===== config.mk =====
export PLATFORM = asap7
export DESIGN_NAME = mips_multicycle_ctrl_flat
export DESIGN_NICKNAME = d
export VERILOG_FILES = /design/src/rtl/mips_ctrl_pkg.sv /design/src/rtl/mips_multicycle_ctrl_if.sv /design/src/rtl/mips_aludec.sv /design/src/rtl/mips_multicycle_ctrl.sv /design/src/flat_wrapper.sv
export SDC_FILE = /design/constraint.sdc
export NUM_CORES = 1
export LEC_CHECK = 0
export BUFFER_PORTS_ARGS = -buffer_cell BUFx2_ASAP7_75t_R
export CAP_MARGIN = 20
export CORE_ASPECT_RATIO = 1.4
export CORE_MARGIN = 2
export CORE_UTILIZATION = 55
export CORNER = WC
export DETAILED_ROUTE_END_ITERATION = 6
export PLACE_DENSITY = 0.87
export SLEW_MARGIN = 10
export SYNTH_ARGS = -nofsm -noshare
export SYNTH_HDL_FRONTEND = slang
export SYNTH_SLANG_ARGS = --single-unit

===== constraint.sdc =====
# times in ps, capacitances in fF
create_clock -name clk -period 645 [get_ports clk]
set_clock_uncertainty 20 [all_clocks]
set_input_delay 96.75 -clock clk [delete_from_list [all_inputs] [get_ports clk]]
set_output_delay 96.75 -clock clk [all_outputs]
set_load 0.5 [all_outputs]

===== src/rtl/mips_ctrl_pkg.sv =====
// Shared encodings for the multicycle MIPS controller: FSM states, opcodes,
// funct codes, ALU controls and datapath mux selects.
package mips_ctrl_pkg;

  typedef enum logic [3:0] {
    S_FETCH    = 4'd0,
    S_DECODE   = 4'd1,
    S_MEMADR   = 4'd2,
    S_MEMRD    = 4'd3,
    S_MEMWB    = 4'd4,
    S_MEMWR    = 4'd5,
    S_EXECUTE  = 4'd6,
    S_ALUWB    = 4'd7,
    S_ADDIEXEC = 4'd8,
    S_ADDIWB   = 4'd9,
    S_BRANCH   = 4'd10,
    S_JUMP     = 4'd11,
    S_TRAP     = 4'd12
  } state_t;

  localparam logic [5:0] OP_RTYPE = 6'b000000;
  localparam logic [5:0] OP_LW    = 6'b100011;
  localparam logic [5:0] OP_SW    = 6'b101011;
  localparam logic [5:0] OP_ADDI  = 6'b001000;
  localparam logic [5:0] OP_BEQ   = 6'b000100;
  localparam logic [5:0] OP_BNE   = 6'b000101;
  localparam logic [5:0] OP_J     = 6'b000010;

  localparam logic [5:0] FUNCT_ADD = 6'b100000;
  localparam logic [5:0] FUNCT_SUB = 6'b100010;
  localparam logic [5:0] FUNCT_AND = 6'b100100;
  localparam logic [5:0] FUNCT_OR  = 6'b100101;
  localparam logic [5:0] FUNCT_SLT = 6'b101010;

  typedef enum logic [2:0] {
    ALU_AND = 3'b000,
    ALU_OR  = 3'b001,
    ALU_ADD = 3'b010,
    ALU_SUB = 3'b110,
    ALU_SLT = 3'b111
  } alucontrol_t;

  // ALU_NONE yields alucontrol 000 in states that do not use the ALU.
  typedef enum logic [1:0] {
    ALUOP_NONE  = 2'b00,
    ALUOP_ADD   = 2'b01,
    ALUOP_SUB   = 2'b10,
    ALUOP_FUNCT = 2'b11
  } aluop_t;

  typedef enum logic [1:0] {
    SRCB_B     = 2'b00,
    SRCB_FOUR  = 2'b01,
    SRCB_IMM   = 2'b10,
    SRCB_IMMSH = 2'b11
  } alusrcb_t;

  typedef enum logic [1:0] {
    PCSRC_ALU    = 2'b00,
    PCSRC_ALUOUT = 2'b01,
    PCSRC_JUMP   = 2'b10
  } pcsrc_t;

  typedef struct packed {
    logic     pcwrite;
    logic     branch;
    logic     bne_sel;
    logic     memwrite;
    logic     irwrite;
    logic     regwrite;
    logic     iord;
    logic     memtoreg;
    logic     regdst;
    logic     alusrca;
    alusrcb_t alusrcb;
    pcsrc_t   pcsrc;
    aluop_t   aluop;
  } ctrl_t;

  // States in which an instruction completes and is counted as retired.
  function automatic logic retires(state_t s);
    return s inside {S_MEMWB, S_MEMWR, S_ALUWB, S_ADDIWB, S_BRANCH, S_JUMP};
  endfunction

endpackage


===== src/rtl/mips_multicycle_ctrl_if.sv =====
// Controller <-> datapath bundle: instruction fields and zero flag in,
// enables, mux selects, trap flag and retire count out.
interface mips_multicycle_ctrl_if;
  logic [5:0]  op;
  logic [5:0]  funct;
  logic        zero;
  logic        pcen;
  logic        memwrite;
  logic        irwrite;
  logic        regwrite;
  logic        iord;
  logic        memtoreg;
  logic        regdst;
  logic        alusrca;
  logic [1:0]  alusrcb;
  logic [1:0]  pcsrc;
  logic [2:0]  alucontrol;
  logic        illegal;
  logic [31:0] instret;

  modport master (
    input  op, funct, zero,
    output pcen, memwrite, irwrite, regwrite, iord, memtoreg, regdst,
           alusrca, alusrcb, pcsrc, alucontrol, illegal, instret
  );

  modport slave (
    output op, funct, zero,
    input  pcen, memwrite, irwrite, regwrite, iord, memtoreg, regdst,
           alusrca, alusrcb, pcsrc, alucontrol, illegal, instret
  );
endinterface


===== src/rtl/mips_aludec.sv =====
// ALU decoder: maps the controller's ALU request and the R-type funct field
// onto an alucontrol code, and flags whether funct names a supported op.
module mips_aludec
  import mips_ctrl_pkg::*;
(
  input  logic [5:0] funct,
  input  aluop_t     aluop,
  output logic [2:0] alucontrol,
  output logic       funct_valid
);

  alucontrol_t funct_op;

  always_comb begin
    funct_op    = ALU_AND;
    funct_valid = 1'b1;
    case (funct)
      FUNCT_ADD: funct_op = ALU_ADD;
      FUNCT_SUB: funct_op = ALU_SUB;
      FUNCT_AND: funct_op = ALU_AND;
      FUNCT_OR:  funct_op = ALU_OR;
      FUNCT_SLT: funct_op = ALU_SLT;
      default:   funct_valid = 1'b0;
    endcase
  end

  always_comb begin
    alucontrol = 3'b000;
    case (aluop)
      ALUOP_ADD:   alucontrol = ALU_ADD;
      ALUOP_SUB:   alucontrol = ALU_SUB;
      ALUOP_FUNCT: alucontrol = funct_op;
      default:     alucontrol = 3'b000;
    endcase
  end

endmodule


===== src/rtl/mips_multicycle_ctrl.sv =====
// Multicycle MIPS control FSM: sequences fetch/decode/execute/memory/writeback
// over a shared ALU and unified memory, with a sticky illegal trap and instret.
module mips_multicycle_ctrl
  import mips_ctrl_pkg::*;
(
  input  logic clk,
  input  logic res,
  mips_multicycle_ctrl_if.master ctrl
);

  state_t      state_q, state_d;
  ctrl_t       cs, cs_gated;
  logic        funct_valid;
  logic        illegal_q;
  logic [31:0] instret_q;

  // NOTE: sequential state uses non-blocking assignments so every flop
  // samples pre-edge values regardless of process ordering.
  always_ff @(posedge clk or posedge res) begin
    if (res) state_q <= S_FETCH;
    else     state_q <= state_d;
  end

  // NOTE: each combinational block assigns a default first, so no path
  // through the case leaves a signal unassigned and infers a latch.
  always_comb begin
    state_d = state_q;
    unique case (state_q)
      S_FETCH: state_d = S_DECODE;
      S_DECODE: begin
        case (ctrl.op)
          OP_LW, OP_SW:   state_d = S_MEMADR;
          OP_RTYPE:       state_d = S_EXECUTE;
          OP_ADDI:        state_d = S_ADDIEXEC;
          OP_BEQ, OP_BNE: state_d = S_BRANCH;
          OP_J:           state_d = S_JUMP;
          default:        state_d = S_TRAP;
        endcase
      end
      S_MEMADR:   state_d = (ctrl.op == OP_LW) ? S_MEMRD : S_MEMWR;
      S_MEMRD:    state_d = S_MEMWB;
      S_EXECUTE:  state_d = funct_valid ? S_ALUWB : S_TRAP;
      S_ADDIEXEC: state_d = S_ADDIWB;
      S_MEMWB, S_MEMWR, S_ALUWB, S_ADDIWB, S_BRANCH, S_JUMP:
                  state_d = S_FETCH;
      S_TRAP:     state_d = S_TRAP;
      default:    state_d = S_FETCH;
    endcase
  end

  always_comb begin
    cs = '0;
    unique case (state_q)
      S_FETCH: begin
        cs.irwrite = 1'b1;
        cs.alusrcb = SRCB_FOUR;
        cs.aluop   = ALUOP_ADD;
        cs.pcsrc   = PCSRC_ALU;
        cs.pcwrite = 1'b1;
      end
      S_DECODE: begin
        cs.alusrcb = SRCB_IMMSH;
        cs.aluop   = ALUOP_ADD;
      end
      S_MEMADR, S_ADDIEXEC: begin
        cs.alusrca = 1'b1;
        cs.alusrcb = SRCB_IMM;
        cs.aluop   = ALUOP_ADD;
      end
      S_MEMRD: cs.iord = 1'b1;
      S_MEMWB: begin
        cs.memtoreg = 1'b1;
        cs.regwrite = 1'b1;
      end
      S_MEMWR: begin
        cs.iord     = 1'b1;
        cs.memwrite = 1'b1;
      end
      S_EXECUTE: begin
        cs.alusrca = 1'b1;
        cs.alusrcb = SRCB_B;
        cs.aluop   = ALUOP_FUNCT;
      end
      S_ALUWB: begin
        cs.regdst   = 1'b1;
        cs.regwrite = 1'b1;
      end
      S_ADDIWB: cs.regwrite = 1'b1;
      S_BRANCH: begin
        cs.alusrca = 1'b1;
        cs.alusrcb = SRCB_B;
        cs.aluop   = ALUOP_SUB;
        cs.pcsrc   = PCSRC_ALUOUT;
        cs.branch  = 1'b1;
        cs.bne_sel = (ctrl.op == OP_BNE);
      end
      S_JUMP: begin
        cs.pcsrc   = PCSRC_JUMP;
        cs.pcwrite = 1'b1;
      end
      default: cs = '0;
    endcase
  end

  // Reset returns the state to FETCH asynchronously, but FETCH asserts writes,
  // so every control is held low for as long as res is high.
  always_comb begin
    cs_gated = cs;
    if (res) cs_gated = '0;
  end

  mips_aludec u_aludec (
    .funct       (ctrl.funct),
    .aluop       (cs_gated.aluop),
    .alucontrol  (ctrl.alucontrol),
    .funct_valid (funct_valid)
  );

  always_ff @(posedge clk or posedge res) begin
    if (res) begin
      illegal_q <= 1'b0;
      instret_q <= '0;
    end else begin
      illegal_q <= illegal_q | (state_d == S_TRAP);
      if (retires(state_q)) instret_q <= instret_q + 32'd1;
    end
  end

  // Branch taken-ness is resolved from the live zero flag, never registered.
  assign ctrl.pcen     = cs_gated.pcwrite |
                         (cs_gated.branch & (ctrl.zero ^ cs_gated.bne_sel));
  assign ctrl.memwrite = cs_gated.memwrite;
  assign ctrl.irwrite  = cs_gated.irwrite;
  assign ctrl.regwrite = cs_gated.regwrite;
  assign ctrl.iord     = cs_gated.iord;
  assign ctrl.memtoreg = cs_gated.memtoreg;
  assign ctrl.regdst   = cs_gated.regdst;
  assign ctrl.alusrca  = cs_gated.alusrca;
  assign ctrl.alusrcb  = cs_gated.alusrcb;
  assign ctrl.pcsrc    = cs_gated.pcsrc;
  assign ctrl.illegal  = illegal_q;
  assign ctrl.instret  = instret_q;

endmodule


===== src/flat_wrapper.sv =====
// flat-port wrapper written by rule: the top's interface ports become plain ports
module mips_multicycle_ctrl_flat import mips_ctrl_pkg::*;
  (clk, res, ctrl_op, ctrl_funct, ctrl_zero, ctrl_pcen, ctrl_memwrite, ctrl_irwrite, ctrl_regwrite, ctrl_iord, ctrl_memtoreg, ctrl_regdst, ctrl_alusrca, ctrl_alusrcb, ctrl_pcsrc, ctrl_alucontrol, ctrl_illegal, ctrl_instret);
  mips_multicycle_ctrl_if ctrl_i ();
  input  logic clk;
  input  logic res;
  input wire logic [$bits(ctrl_i.op)-1:0] ctrl_op;
  input wire logic [$bits(ctrl_i.funct)-1:0] ctrl_funct;
  input wire logic [$bits(ctrl_i.zero)-1:0] ctrl_zero;
  output wire logic [$bits(ctrl_i.pcen)-1:0] ctrl_pcen;
  output wire logic [$bits(ctrl_i.memwrite)-1:0] ctrl_memwrite;
  output wire logic [$bits(ctrl_i.irwrite)-1:0] ctrl_irwrite;
  output wire logic [$bits(ctrl_i.regwrite)-1:0] ctrl_regwrite;
  output wire logic [$bits(ctrl_i.iord)-1:0] ctrl_iord;
  output wire logic [$bits(ctrl_i.memtoreg)-1:0] ctrl_memtoreg;
  output wire logic [$bits(ctrl_i.regdst)-1:0] ctrl_regdst;
  output wire logic [$bits(ctrl_i.alusrca)-1:0] ctrl_alusrca;
  output wire logic [$bits(ctrl_i.alusrcb)-1:0] ctrl_alusrcb;
  output wire logic [$bits(ctrl_i.pcsrc)-1:0] ctrl_pcsrc;
  output wire logic [$bits(ctrl_i.alucontrol)-1:0] ctrl_alucontrol;
  output wire logic [$bits(ctrl_i.illegal)-1:0] ctrl_illegal;
  output wire logic [$bits(ctrl_i.instret)-1:0] ctrl_instret;
  assign ctrl_i.op = ctrl_op;
  assign ctrl_i.funct = ctrl_funct;
  assign ctrl_i.zero = ctrl_zero;
  assign ctrl_pcen = ctrl_i.pcen;
  assign ctrl_memwrite = ctrl_i.memwrite;
  assign ctrl_irwrite = ctrl_i.irwrite;
  assign ctrl_regwrite = ctrl_i.regwrite;
  assign ctrl_iord = ctrl_i.iord;
  assign ctrl_memtoreg = ctrl_i.memtoreg;
  assign ctrl_regdst = ctrl_i.regdst;
  assign ctrl_alusrca = ctrl_i.alusrca;
  assign ctrl_alusrcb = ctrl_i.alusrcb;
  assign ctrl_pcsrc = ctrl_i.pcsrc;
  assign ctrl_alucontrol = ctrl_i.alucontrol;
  assign ctrl_illegal = ctrl_i.illegal;
  assign ctrl_instret = ctrl_i.instret;
  mips_multicycle_ctrl u_core (.clk(clk), .res(res), .ctrl(ctrl_i));
endmodule

### Yosys cells after proc, flatten, opt, wreduce, memory -nomap -nowiden

Cells that the tools add are included.

| storage, ports and cells | value |
|---|---|
| output and inout port bits | 48 |
| word-level logic and storage cells | 67 |
| bits in registers | 37 |
| input bits | 15 |

| operators by class | value |
|---|---|
| equality and inequality tests | 27 |
| reductions and logical operators | 12 |
| multiplexer cells | 20 |
| bitwise gates (word level) | 4 |
| add/subtract/negate cells | 1 |

Operators by type and width:

| kind | number |
|---|---|
| == test 6 bit (second input constant) | 7 |
| adder 32 x 1 -> 32 bit (second input constant) | 1 |
| one-hot mux 4 bit (7 select lines) | 1 |
| == test 4 bit (second input constant) | 6 |
| one-hot mux 4 bit (5 select lines) | 1 |
| == test 4 x 3 -> 1 bit (second input constant) | 4 |
| two-way mux 16 bit | 1 |
| == test 6 x 3 -> 1 bit (second input constant) | 2 |
| one-hot mux 2 bit (3 select lines) | 2 |
| one-hot mux 3 bit (4 select lines) | 1 |
| OR reduction 2 bit | 5 |
| two-way mux 1 bit | 9 |
| one-hot mux 3 bit (3 select lines) | 1 |
| == test 4 x 2 -> 1 bit (second input constant) | 2 |
| OR reduction 4 bit | 2 |
| == test 6 x 2 -> 1 bit (second input constant) | 1 |
| == test 6 x 4 -> 1 bit (second input constant) | 1 |
| zero test 6 bit | 1 |
| nonzero test 6 bit | 1 |
| OR reduction 5 bit | 1 |
| == test 2 bit (second input constant) | 2 |
| == test 4 x 1 -> 1 bit (second input constant) | 1 |
| zero test 4 bit | 1 |
| two-way mux 4 bit | 1 |
| other kinds (8) | 9 |

### Depth between registers and ports, before layout

Gate-level depths: netlist of run 1.

| depth | value |
|---|---|
| depth in word-level cells | 7 |
| mapped depth | 7 |
| mapped depth without buffers | 5 |

### Cells and area by module

From an unflattened synthesis of run 1, not the netlist that was laid out.

| unflattened totals | value |
|---|---|
| cell total of the unflattened synthesis | 255 |
| area, all modules | 34.642 µm² |

By module, submodules not included:

| module | cells each | sequential area each (µm²) | area each (µm²) | times used |
|---|---|---|---|---|
| mips_multicycle_ctrl | 238 | 14.026 | 33.053 | 1 |
| mips_aludec | 17 | 0.000 | 1.589 | 1 |

### Worst setup path after synthesis of run 1

Ideal clock, no wire load.

| timing | value |
|---|---|
| path type | in2out |
| from | input res |
| to | output ctrl_alucontrol[0] |
| stages on the path | 4 |
| arrival time | 476.1 ps |
| slack | 52.1 ps |
| required time | 528.2 ps |
| buffers on the path | 0 |
| cell sequence | INVx1 AND3x1 AND5x1 OA21x2 |

| on the way | value |
|---|---|
| word-level cells in the longest chain between the ends | 3 |
| elaborated cells on any way between the ends | 5 |
| classes of those cells | eq/ne (3); mux (2) |

Ends and longest elaborated chain:

| what | RTL line | text |
|---|---|---|
| from (decl) | flat_wrapper.sv:6 | `input logic res;` |
| two-way mux 16 bit * | mips_multicycle_ctrl.sv:109 | `if (res) cs_gated = '0;` |
| == test 2 bit or == test 2 x 1 -> 1 bit (tied branches) | mips_aludec.sv:29 | `case (aluop)` |
| one-hot mux 3 bit (3 select lines) * | mips_aludec.sv:29 |  |
| to (decl) | flat_wrapper.sv:20 | `output wire logic [$bits(ctrl_i.alucontrol)-1:0] ctrl_alucontrol;` |

Mark *: on every way between the ends. The rest lies on a longest branch, timed or not.

### Worst setup path after layout of run 1

| timing | value |
|---|---|
| from | register u_core.state_q[0] |
| to | output ctrl_pcen |

| on the way | value |
|---|---|
| word-level cells in the longest chain between the ends | 6 |
| elaborated cells on any way between the ends | 10 |
| classes of those cells | eq/ne (2); mux (3); bitwise (3); reduce/logical (2) |

Ends and longest elaborated chain:

| what | RTL line | text |
|---|---|---|
| from (decl) | mips_multicycle_ctrl.sv:11 | `state_t state_q, state_d;` |
| from (signal assigned) | mips_multicycle_ctrl.sv:21 | `else state_q <= state_d;` |
| == test 4 bit | mips_multicycle_ctrl.sv:53 | `unique case (state_q)` |
| two-way mux 2 bit | mips_multicycle_ctrl.sv:53 |  |
| two-way mux 16 bit * | mips_multicycle_ctrl.sv:109 |  |
| bitwise XOR 1 bit | mips_multicycle_ctrl.sv:131 | `(cs_gated.branch & (ctrl.zero ^ cs_gated.bne_sel));` |
| bitwise AND 1 bit | mips_multicycle_ctrl.sv:131 |  |
| bitwise OR 1 bit * | mips_multicycle_ctrl.sv:130 | `assign ctrl.pcen = cs_gated.pcwrite \|` |
| to (decl) | flat_wrapper.sv:10 | `output wire logic [$bits(ctrl_i.pcen)-1:0] ctrl_pcen;` |

Marks and branches as above.

==> results of run 1 <==
stage by stage:
stage	power [uW]	util, %	area, sq um
floorplan	118	-	37.5
global placement	134	70.3	43.5
global route	170	71.4	44.2
finish	163	71.4	44.2
CTS	164	71.4	44.2
detailed placement	135	70.3	43.5
cell usage after synthesis (all sizes together) (3+ instances only):
library cell	instances	share of area [%]
DFFASRHQN	37	39
AND4	5	1.4
OR4	8	2.4
OR3	10	2.4
AND5	8	2.6
BUF	10	2.1
NAND2	6	1.5
XOR2	3	1.3
XNOR2	25	11
AOI21	7	2.3
OR5	7	2.4
OR2	5	1.2
AO21	8	1.9
OA211	5	1.6
NOR2	15	3.7
OAI21	5	1.6
INV	49	6.0
AND2	18	4.4
OA21	5	1.4
AND3	17	4.2
flip-flops by register name (all words and copies together), names as in the netlist:
register             count
u_core.ctrl.illegal      1
u_core.state_q           4
u_core.ctrl.instret     32
how the worst max path moves through the flow:
stage                                      startpoint                            endpoint  depth (start not counted)
after floorplan                                   res                  ctrl_alucontrol[0]                          4
after CTS                 u_core.state_q[0]$_DFF_PP0_                           ctrl_pcen                          5
after detailed placement  u_core.state_q[0]$_DFF_PP0_  u_core.ctrl.instret[6]$_DFFE_PP0P_                          5
final                     u_core.state_q[0]$_DFF_PP0_                           ctrl_pcen                          5
after global routing      u_core.state_q[0]$_DFF_PP0_                           ctrl_pcen                          5
after global placement    u_core.state_q[0]$_DFF_PP0_  u_core.ctrl.instret[6]$_DFFE_PP0P_                          5
cell families after synthesis:
group	after synthesis
other	1
AOI/OAI and AO/OA	39
buffers and inverters	59
DFF	37
xor gates and xnor gates	28
and+or+nand+nor	100
report_power, final:
part | switching [uW] | internal, uW
Sequential | 10.1 | 44.9
Clock | 17.0 | 12.0
Combinational | 38.9 | 39.8
layer usage:
metal,GRT usage [%],vias to the layer above,routed length (um)
M7,0,-,0
M5,2.47,0,41
M6,0,0,0
M2,10.6,1419,210
M4,1.89,42,68
M3,14.9,173,425
M1,-,1039,-
cell usage in the layout, fill, tap and decap left out, drive strengths merged, types with 5 or more instances in the layout:
| cell type | n |
|---|---|
| OAI21 | 5 |
| DFFASRHQN | 37 |
| AOI21 | 7 |
| AND4 | 5 |
| NOR2 | 15 |
| TIEHI | 37 |
| AND2 | 18 |
| XNOR2 | 25 |
| AND5 | 8 |
| INV | 50 |
| NAND2 | 6 |
| BUF | 73 |
| AO21 | 8 |
| OR2 | 5 |
| OA21 | 5 |
| OR4 | 8 |
| AND3 | 17 |
| OR5 | 7 |
| OR3 | 10 |
| OA211 | 5 |
cell type report:
cell class | instances | area, sq um | area share (%)
Tap cell | 68 | 1.98 | 4.48
Tie cell | 37 | 1.62 | 3.66
Inverter | 49 | 2.16 | 4.88
Timing Repair Buffer | 66 | 4.81 | 10.9
Clock buffer | 7 | 0.612 | 1.38
Sequential cell | 37 | 14.0 | 31.7
Clock inverter | 1 | 0.0729 | 0.165
Multi-Input combinational cell | 167 | 18.9 | 42.8
==> out/qor.yml, run 1 <==
run_status:
  status: "finished clean"
pwr:
  leakage_uw: 0.493
  p_per_area_nw_per_um2: 3690
  ir_worst_vdd_mv: 1.31
cts:
  htreeDepth: 2
  cts.clk_slew.worst_paths_ps: 54
  clkLatencyLatePin_ps: 79
  cts_hold_buf: 0
  clk_path_buf_depth: 2
  cts_setup_buffers: 0
  cts-root-buf: "BUFx2"
  cts_tree: "done"
  cts_resized: 0
  numClockSinks: 37
  cts-buffers-inserted: 5
drt:
  drt-total-wl_um: 745
  drtAntennaViolNets: 0
  drc: 0
  vias: 2673
  first_iter_violations: 118
  firstDrtPassIters: 4
  via_per_inst: 6.19
  wire_per_inst_um: 1.72
global_route:
  gr-usage-all-layers_pct: 6.22
  grt_max_degree: 25
  grt_pass1_vias: 2498
  grt_pass1_wl_mm: 1.19
  grt-ovfl-total: 0
critical_path:
  crit_buf_inv: 3
  arrival_ps: 477
  required_ps: 528
  worstReg2RegEnd: "u_core.ctrl.instret[6]$_DFFE_PP0P_"
  rr_worst_depth: 5
  path_class: "register to output port"
  critPathTopFamily: "flip-flops"
  critPathMaxStageDelay_ps: 164
  startpoint_type: "register"
  crit_fanout: 14
  end_kind: "output port"
  slowest_stage: "DFFASRHQNx1"
  path_cells: "INVx1 -> BUFx2 -> AND5x1 -> AO221x1 -> BUFx2"
  reg2reg_setup_slack_ps: 126
  timing.rr.start: "u_core.state_q[0]$_DFF_PP0_"
  crit_path_frequent_cell: "BUFx2"
sta:
  fmax_mhz: 1680
  tightest_slew_ps: 171
  fin_crit_sh_pct: 92.1
  setup_ws_ps: 50.8
  setup_viol: 0
  relSlewSlack_pct: 46.7
  whs_ps: 25.3
  rsz0062_at_grt: "false"
  setup_tns_ps: 0
  period_minus_slack_ps: 594
  hold_viol: 0
  drv_slew: 0
floorplanning:
  die-area_sq_um: 147
  die_h_um: 13.6
  coreArea_sq_um: 62.0
  std_cell_rows: 34
  pin_count: 63
  initial_core_util_pct: 58.0
  die_w_um: 10.8
run:
  maxCapViolations: 0
yosys:
  synth_comb_area_leader: "simple AND/OR/NAND/NOR gates"
  synth_xor_area_share_pct: 12.7
  syn_inst: 264
  synth_fa_ha_area_share_pct: 0
  async_flop_share_pct: 100
  synth_ff_type: "DFFASRHQNx1"
  ys_seq_area_share_pct: 39.1
  synth_compound_area_share_pct: 13.1
  ys_types: 33
  syn_avg_cell_area_sq_um: 0.136
  syn_area_sq_um: 35.9
  synth-simple-area-share_pct: 26.9
  ys_ff_latch: 37
  yosys_warnings: 1
placed_design:
  io_buffers: 62
  dp.cells: 424
  dp_hpwl_um: 623
  pre_cts_ws_ps: 135
  routabilityCongestion: 0.572
worst_hold_path:
  worstHoldPathType: "input pin to asynchronous set/reset pin"
final_layout:
  area_growth_pct: 23.1
  layout.nets: 378
  fin_cells: 432
  nFillCells: 347
  diodes: 0
  drive_gt1_share_pct: 38.2
Power figures use the tool's default switching activity.
==> inputs of run 2 (changes only) <==
BUFFER_PORTS_ARGS = unset   (was -buffer_cell BUFx2_ASAP7_75t_R)
CORE_UTILIZATION = 60   (was 55)
DONT_BUFFER_PORTS = 1   (was unset)
PLACE_DENSITY = 0.83   (was 0.87)
==> run 2 against run 1 <==
  * Die area is 5.6% lower
  * Combinational power is 9.4% lower
  * Cell area is 10% lower
  * Register-to-register slack better by 6 ps
  * Clock power is 7% lower
  * Sequential cell count stayed put
  * Utilization is 2.6 points lower
  * Largest cell class unchanged
==> out/qor.yml, run 2 (synthesis gave the netlist of run 1 again) <==
pwr:
  internal-power_uw: 86.6  # -10%
  switching_share_pct: 42.6  # +2.2 points
  power_switching_uw: 64.7  # -1.9%
  clkPwrFrac_pct: 17.8  # about the same
  ir_worst_vdd_mv: 1.13  # -13%
  p_total_uw: 152  # -7.0%
  seqPwrFrac_pct: 34.9  # +1.1 points
  p_per_area_nw_per_um2: 3820  # +3.6%
  combPwrFrac_pct: 47.3  # -1.2 points
  leakage_uw: 0.385  # -22%
sta:
  rsz0062_at_grt: "false"
  setup_viol: 0  # unchanged
  drv_slew: 0  # unchanged
  setup_ws_ps: 78.6  # +27.9 ps
  tightest_slew_ps: 144  # -26.7 ps
  hold_viol: 0  # unchanged
  fmax_mhz: 1770  # +4.9%
  setup_tns_ps: 0  # unchanged
  fin_crit_sh_pct: 87.8  # -4.3 points
  relSlewSlack_pct: 55.0  # +8.3 points
  period_minus_slack_ps: 566  # -27.9 ps
placed_design:
  io_buffers: 0  # -100%
  routabilityCongestion: 0.548  # -4.1%
  pre_cts_ws_ps: 143  # +8.17 ps
  dp.cells: 361  # -15%
  dp_hpwl_um: 618  # -0.76%
cts:
  numClockSinks: 37  # unchanged
  cts.clk_slew.worst_paths_ps: 58  # +3 ps
  clk_path_buf_depth: 2  # unchanged
  cts-buffers-inserted: 5  # unchanged
  cts-root-buf: "BUFx2"
  htreeDepth: 2  # unchanged
  clkLatencyLatePin_ps: 80  # about the same
  cts_tree: "done"
final_layout:
  largest_reg_flops: 32  # unchanged
  area_growth_pct: 10.6
  layout_commonest_cell: "INVx1"
  layout.nets: 318  # -16%
  drive_gt1_share_pct: 26.0  # -12 points
  diodes: 0  # unchanged
  final_core_util_pct: 68.8  # -2.6 points
  most-common-layout-cells: "INVx1, DFFASRHQNx1, TIEHIx1, XNOR2x2, AND2x2"
  fin_cells: 370  # -14%
  nFillCells: 336  # -3.2%
floorplanning:
  die-area_sq_um: 139  # -5.6%
  pin_count: 63  # unchanged
  coreArea_sq_um: 57.7  # -6.8%
  die_w_um: 10.5  # -2.7%
  std_cell_rows: 33  # -2.9%
  die_h_um: 13.2  # -3.0%
  initial_core_util_pct: 62.2  # +4.2 points
drt:
  via_per_inst: 6.67  # +7.8%
  firstDrtPassIters: 4  # unchanged
  drt-total-wl_um: 737  # -1.1%
  drtAntennaViolNets: 0  # unchanged
  first_iter_violations: 78  # -34%
  drc: 0  # unchanged
  wire_per_inst_um: 1.99  # +16%
  vias: 2468  # -7.7%
critical_path:
  end_kind: "output port"
  path_class: "register to output port"
  arrival_ps: 450  # -28 ps
  critical_path.startpoint: "u_core.state_q[1]$_DFF_PP0_"
  startpoint_type: "register"
  required_ps: 528  # about the same
  reg2reg_setup_slack_ps: 132  # +6 ps
  worstReg2RegEnd: "u_core.ctrl.instret[19]$_DFFE_PP0P_"
  crit_fanout: 13  # -1
  rr_worst_depth: 5  # unchanged
  timing.rr.start: "u_core.state_q[1]$_DFF_PP0_"
global_route:
  grt-ovfl-total: 0  # unchanged
  grt_pass1_vias: 2380  # -4.7%
  grt_max_degree: 24  # -4.0%
  gr-usage-all-layers_pct: 6.44  # +0.21 points
  grt_pass1_wl_mm: 1.17  # -1.2%
run:
  maxCapViolations: 0  # unchanged
worst_hold_path:
  worstHoldPathType: "input pin to asynchronous set/reset pin"
run_status:
  status: "finished clean"
==> run 2: timing repair <==
action                                 in CTS  in global routing
hold buffers                                1                  0
endpoints found under the hold margin      17                  0
gates resized for setup                     0                  0
setup buffers                               0                  0
==> run 2: final cells by class <==
cell class              count  area [sq um]  area share, %
flip-flops and latches     37          14.0           35.3
inverters                  49          2.16           5.43
multi-input cells         167          18.9           47.7
repair buffers              6         0.437           1.10
well taps                  66          1.92           4.85
clock buffers               6         0.437           1.10
tie cells                  37          1.62           4.07
clock inverters             2         0.175          0.441
==> run 2: worst max-delay path by stage <==
stage,end,slack [ps],depth (start not counted)
detailed placement,u_core.ctrl.instret[6]$_DFFE_PP0P_,143,5
floorplan,ctrl_alucontrol[0],52,4
global placement,u_core.ctrl.instret[6]$_DFFE_PP0P_,150,5
global route,ctrl_pcen,58,3
CTS,ctrl_pcen,77,3
finish,ctrl_pcen,79,3
==> run 2: layer usage <==
metal / vias up / track usage [%] / wire length, um
M1: 917 / - / -
M2: 1361 / 10.3 / 207
M3: 148 / 15.7 / 422
M4: 42 / 2.45 / 68
M5: 0 / 2.31 / 38
M6: 0 / 0 / 0
M7: - / 0 / 0
==> run 2: through the flow <==
| stage | area (sq um) | hold slack [ps] |
|---|---|---|
| after floorplan | 37.5 | 63.1 |
| after global placement | 39.0 | 66.0 |
| after detailed placement | 39.0 | 66.3 |
| after CTS | 39.7 | 20.9 |
| after global routing | 39.7 | 18.6 |
| final | 39.7 | 20.6 |
==> run 2: worst max-delay path, cell delays in order (launching register included) <==
cell         delay (ps)
DFFASRHQNx1         157
INVx1                82
AND5x1               84
AO221x1              46
==> run 2: power groups by stage <==
stage	Clock (uW)	Sequential, uW	Combinational (uW)
2_1_floorplan	0	52.9	65.4
3_3_place_gp	0	53.8	71.3
3_5_place_dp	0	54.2	71.9
4_1_cts	27.1	53.0	72.1
5_1_grt	28.7	53.8	75.5
6_report	27.0	53.0	71.7
==> inputs of run 3 (changes only) <==
CTS_BUF_LIST = BUFx8_ASAP7_75t_R   (was unset)
==> run 3 against run 2 <==
  * Die area unchanged
  * Maximum frequency increased by 3.2%
  * Wire length increased by 0.14%
  * Largest cell class unchanged
  * Largest power group unchanged
  * Setup slack improved by 18 ps
  * Combinational power about the same
==> out/qor.yml, run 3 (synthesis gave the netlist of run 1 again) <==
drt:
  first_iter_violations: 64  # -18%
  vias: 2489  # +0.85%
  drc: 0  # unchanged
  wl_m4_um: 73  # +7.4%
  dr_wl_m3_um: 423  # +0.24%
  wl_m2_um: 200  # -3.4%
  firstDrtPassIters: 4  # unchanged
  drt-total-wl_um: 738  # +0.14%
  wire_per_inst_um: 2.00  # +0.41%
  drtAntennaViolNets: 0  # unchanged
  via_per_inst: 6.75  # +1.1%
floorplanning:
  die_w_um: 10.5  # unchanged
  die_h_um: 13.2  # unchanged
  die-area_sq_um: 139  # unchanged
  coreArea_sq_um: 57.7  # unchanged
  std_cell_rows: 33  # unchanged
  initial_core_util_pct: 62.2  # unchanged
  pin_count: 63  # unchanged
cts:
  cts_resized: 0  # unchanged
  cts-buffers-inserted: 5  # unchanged
  cts-root-buf: "BUFx8"
  cts.clk_slew.worst_paths_ps: 23  # -34 ps
  cts_tree: "done"
  clk_path_buf_depth: 2  # unchanged
  cts_hold_buf: 0  # -1
  numClockSinks: 37  # unchanged
  htreeDepth: 2  # unchanged
  cts_setup_buffers: 0  # unchanged
  clkLatencyLatePin_ps: 68  # -12 ps
final_layout:
  most-common-layout-cells: "INVx1, DFFASRHQNx1, TIEHIx1, XNOR2x2, AND2x2"
  nFillCells: 334  # -0.60%
  diodes: 0  # unchanged
  layout.nets: 317  # -0.31%
  layout_commonest_cell: "INVx1"
  area_growth_pct: 11.7
  largest_reg_flops: 32  # unchanged
  drive_gt1_share_pct: 25.4  # -0.57 points
  finalInstanceArea_sq_um: 40.1  # +1.0%
sta:
  fin_crit_sh_pct: 85.1  # -2.7 points
  fmax_mhz: 1820  # +3.2%
  drv_slew: 0  # unchanged
  setup_viol: 0  # unchanged
  hold_viol: 0  # unchanged
  relSlewSlack_pct: 54.8  # -0.16 points
  rsz0062_at_grt: "false"
  setup_tns_ps: 0  # unchanged
  period_minus_slack_ps: 549  # -17.6 ps
  tightest_slew_ps: 144  # +0.517 ps
pwr:
  ir_worst_vdd_mv: 1.34  # +18%
  p_per_area_nw_per_um2: 4150  # +8.6%
  leakage_uw: 0.396  # +2.7%
critical_path:
  end_kind: "output port"
  required_ps: 528  # about the same
  worstReg2RegEnd: "u_core.ctrl.instret[19]$_DFFE_PP0P_"
  path_class: "register to output port"
  critical_path.startpoint: "u_core.state_q[1]$_DFF_PP0_"
  rr_worst_depth: 5  # unchanged
  arrival_ps: 432  # -18 ps
  reg2reg_setup_slack_ps: 137  # +4 ps
  timing.rr.start: "u_core.state_q[1]$_DFF_PP0_"
  startpoint_type: "register"
  crit_fanout: 13  # unchanged
run:
  maxCapViolations: 0  # unchanged
placed_design:
  dp_hpwl_um: 618  # unchanged
  dpl_cell_area_sq_um: 39.0  # unchanged
  routabilityCongestion: 0.548  # unchanged
  io_buffers: 0  # unchanged
global_route:
  grt_pass1_vias: 2385  # +0.21%
  gr-usage-all-layers_pct: 6.44  # about the same
  grt_pass1_wl_mm: 1.17  # -0.17%
  grt-ovfl-total: 0  # unchanged
  grt_max_degree: 24  # unchanged
run_status:
  status: "finished clean"
worst_hold_path:
  worstHoldPathType: "input pin to asynchronous set/reset pin"
==> run 3: cell types whose count changed in the layout (fill, tap and decap cells not counted) <==
cell   before  now
BUFx8       0    5
INVx1      48   49
BUFx2      12    5
==> run 3: power breakdown <==
part	leakage [uW]	internal [uW]	switching [uW]
clock network	0.0197	22.1	19.1
registers	0.0727	45.2	8.08
logic	0.303	33.0	38.5
total	0.396	100	65.7
==> run 3: critical path, stage by stage (launching register included) <==
cell and delay, ps:
DFFASRHQNx1 147, INVx1 84, AND5x1 85, AO221x1 47
==> run 3: per-stage QoR <==
stage / setup WS, ps / std cells / hold WS [ps] / total power, uW / util (%)
2_1_floorplan: 52.1 / 300 / 63.1 / 118 / -
3_3_place_gp: 150 / 361 / 66.0 / 125 / 67.6
3_5_place_dp: 143 / 361 / 66.3 / 126 / 67.6
4_1_cts: 99.4 / 369 / 14.7 / 167 / 69.5
5_1_grt: 83.5 / 369 / 16.1 / 172 / 69.5
6_report: 96.2 / 369 / 13.2 / 166 / 69.5
==> run 3: worst max-delay path by stage <==
stage / end / slack, ps / depth (start not counted)
floorplan: ctrl_alucontrol[0] / 52 / 4
global placement: u_core.ctrl.instret[6]$_DFFE_PP0P_ / 150 / 5
detailed placement: u_core.ctrl.instret[6]$_DFFE_PP0P_ / 143 / 5
CTS: ctrl_pcen / 99 / 3
global route: ctrl_pcen / 83 / 3
finish: ctrl_pcen / 96 / 3
==> run 3: per-layer routing <==
layer	global-route usage, %	vias up	share of wire [%]
M7	0	-	0
M6	0	0	0
M5	2.51	0	5.6
M4	2.54	44	9.9
M3	15.6	169	57
M2	10.1	1361	27
M1	-	915	-
==> run 3: final cells by class <==
| class | instances | area [sq um] | share of cell area [%] |
|---|---|---|---|
| flip-flops and latches | 37 | 14.0 | 35.0 |
| repair buffers | 5 | 0.365 | 0.908 |
| well taps | 66 | 1.92 | 4.80 |
| clock inverters | 3 | 0.219 | 0.545 |
| inverters | 49 | 2.16 | 5.38 |
| tie cells | 37 | 1.62 | 4.03 |
| multi-input cells | 167 | 18.9 | 47.2 |
| clock buffers | 5 | 0.875 | 2.18 |
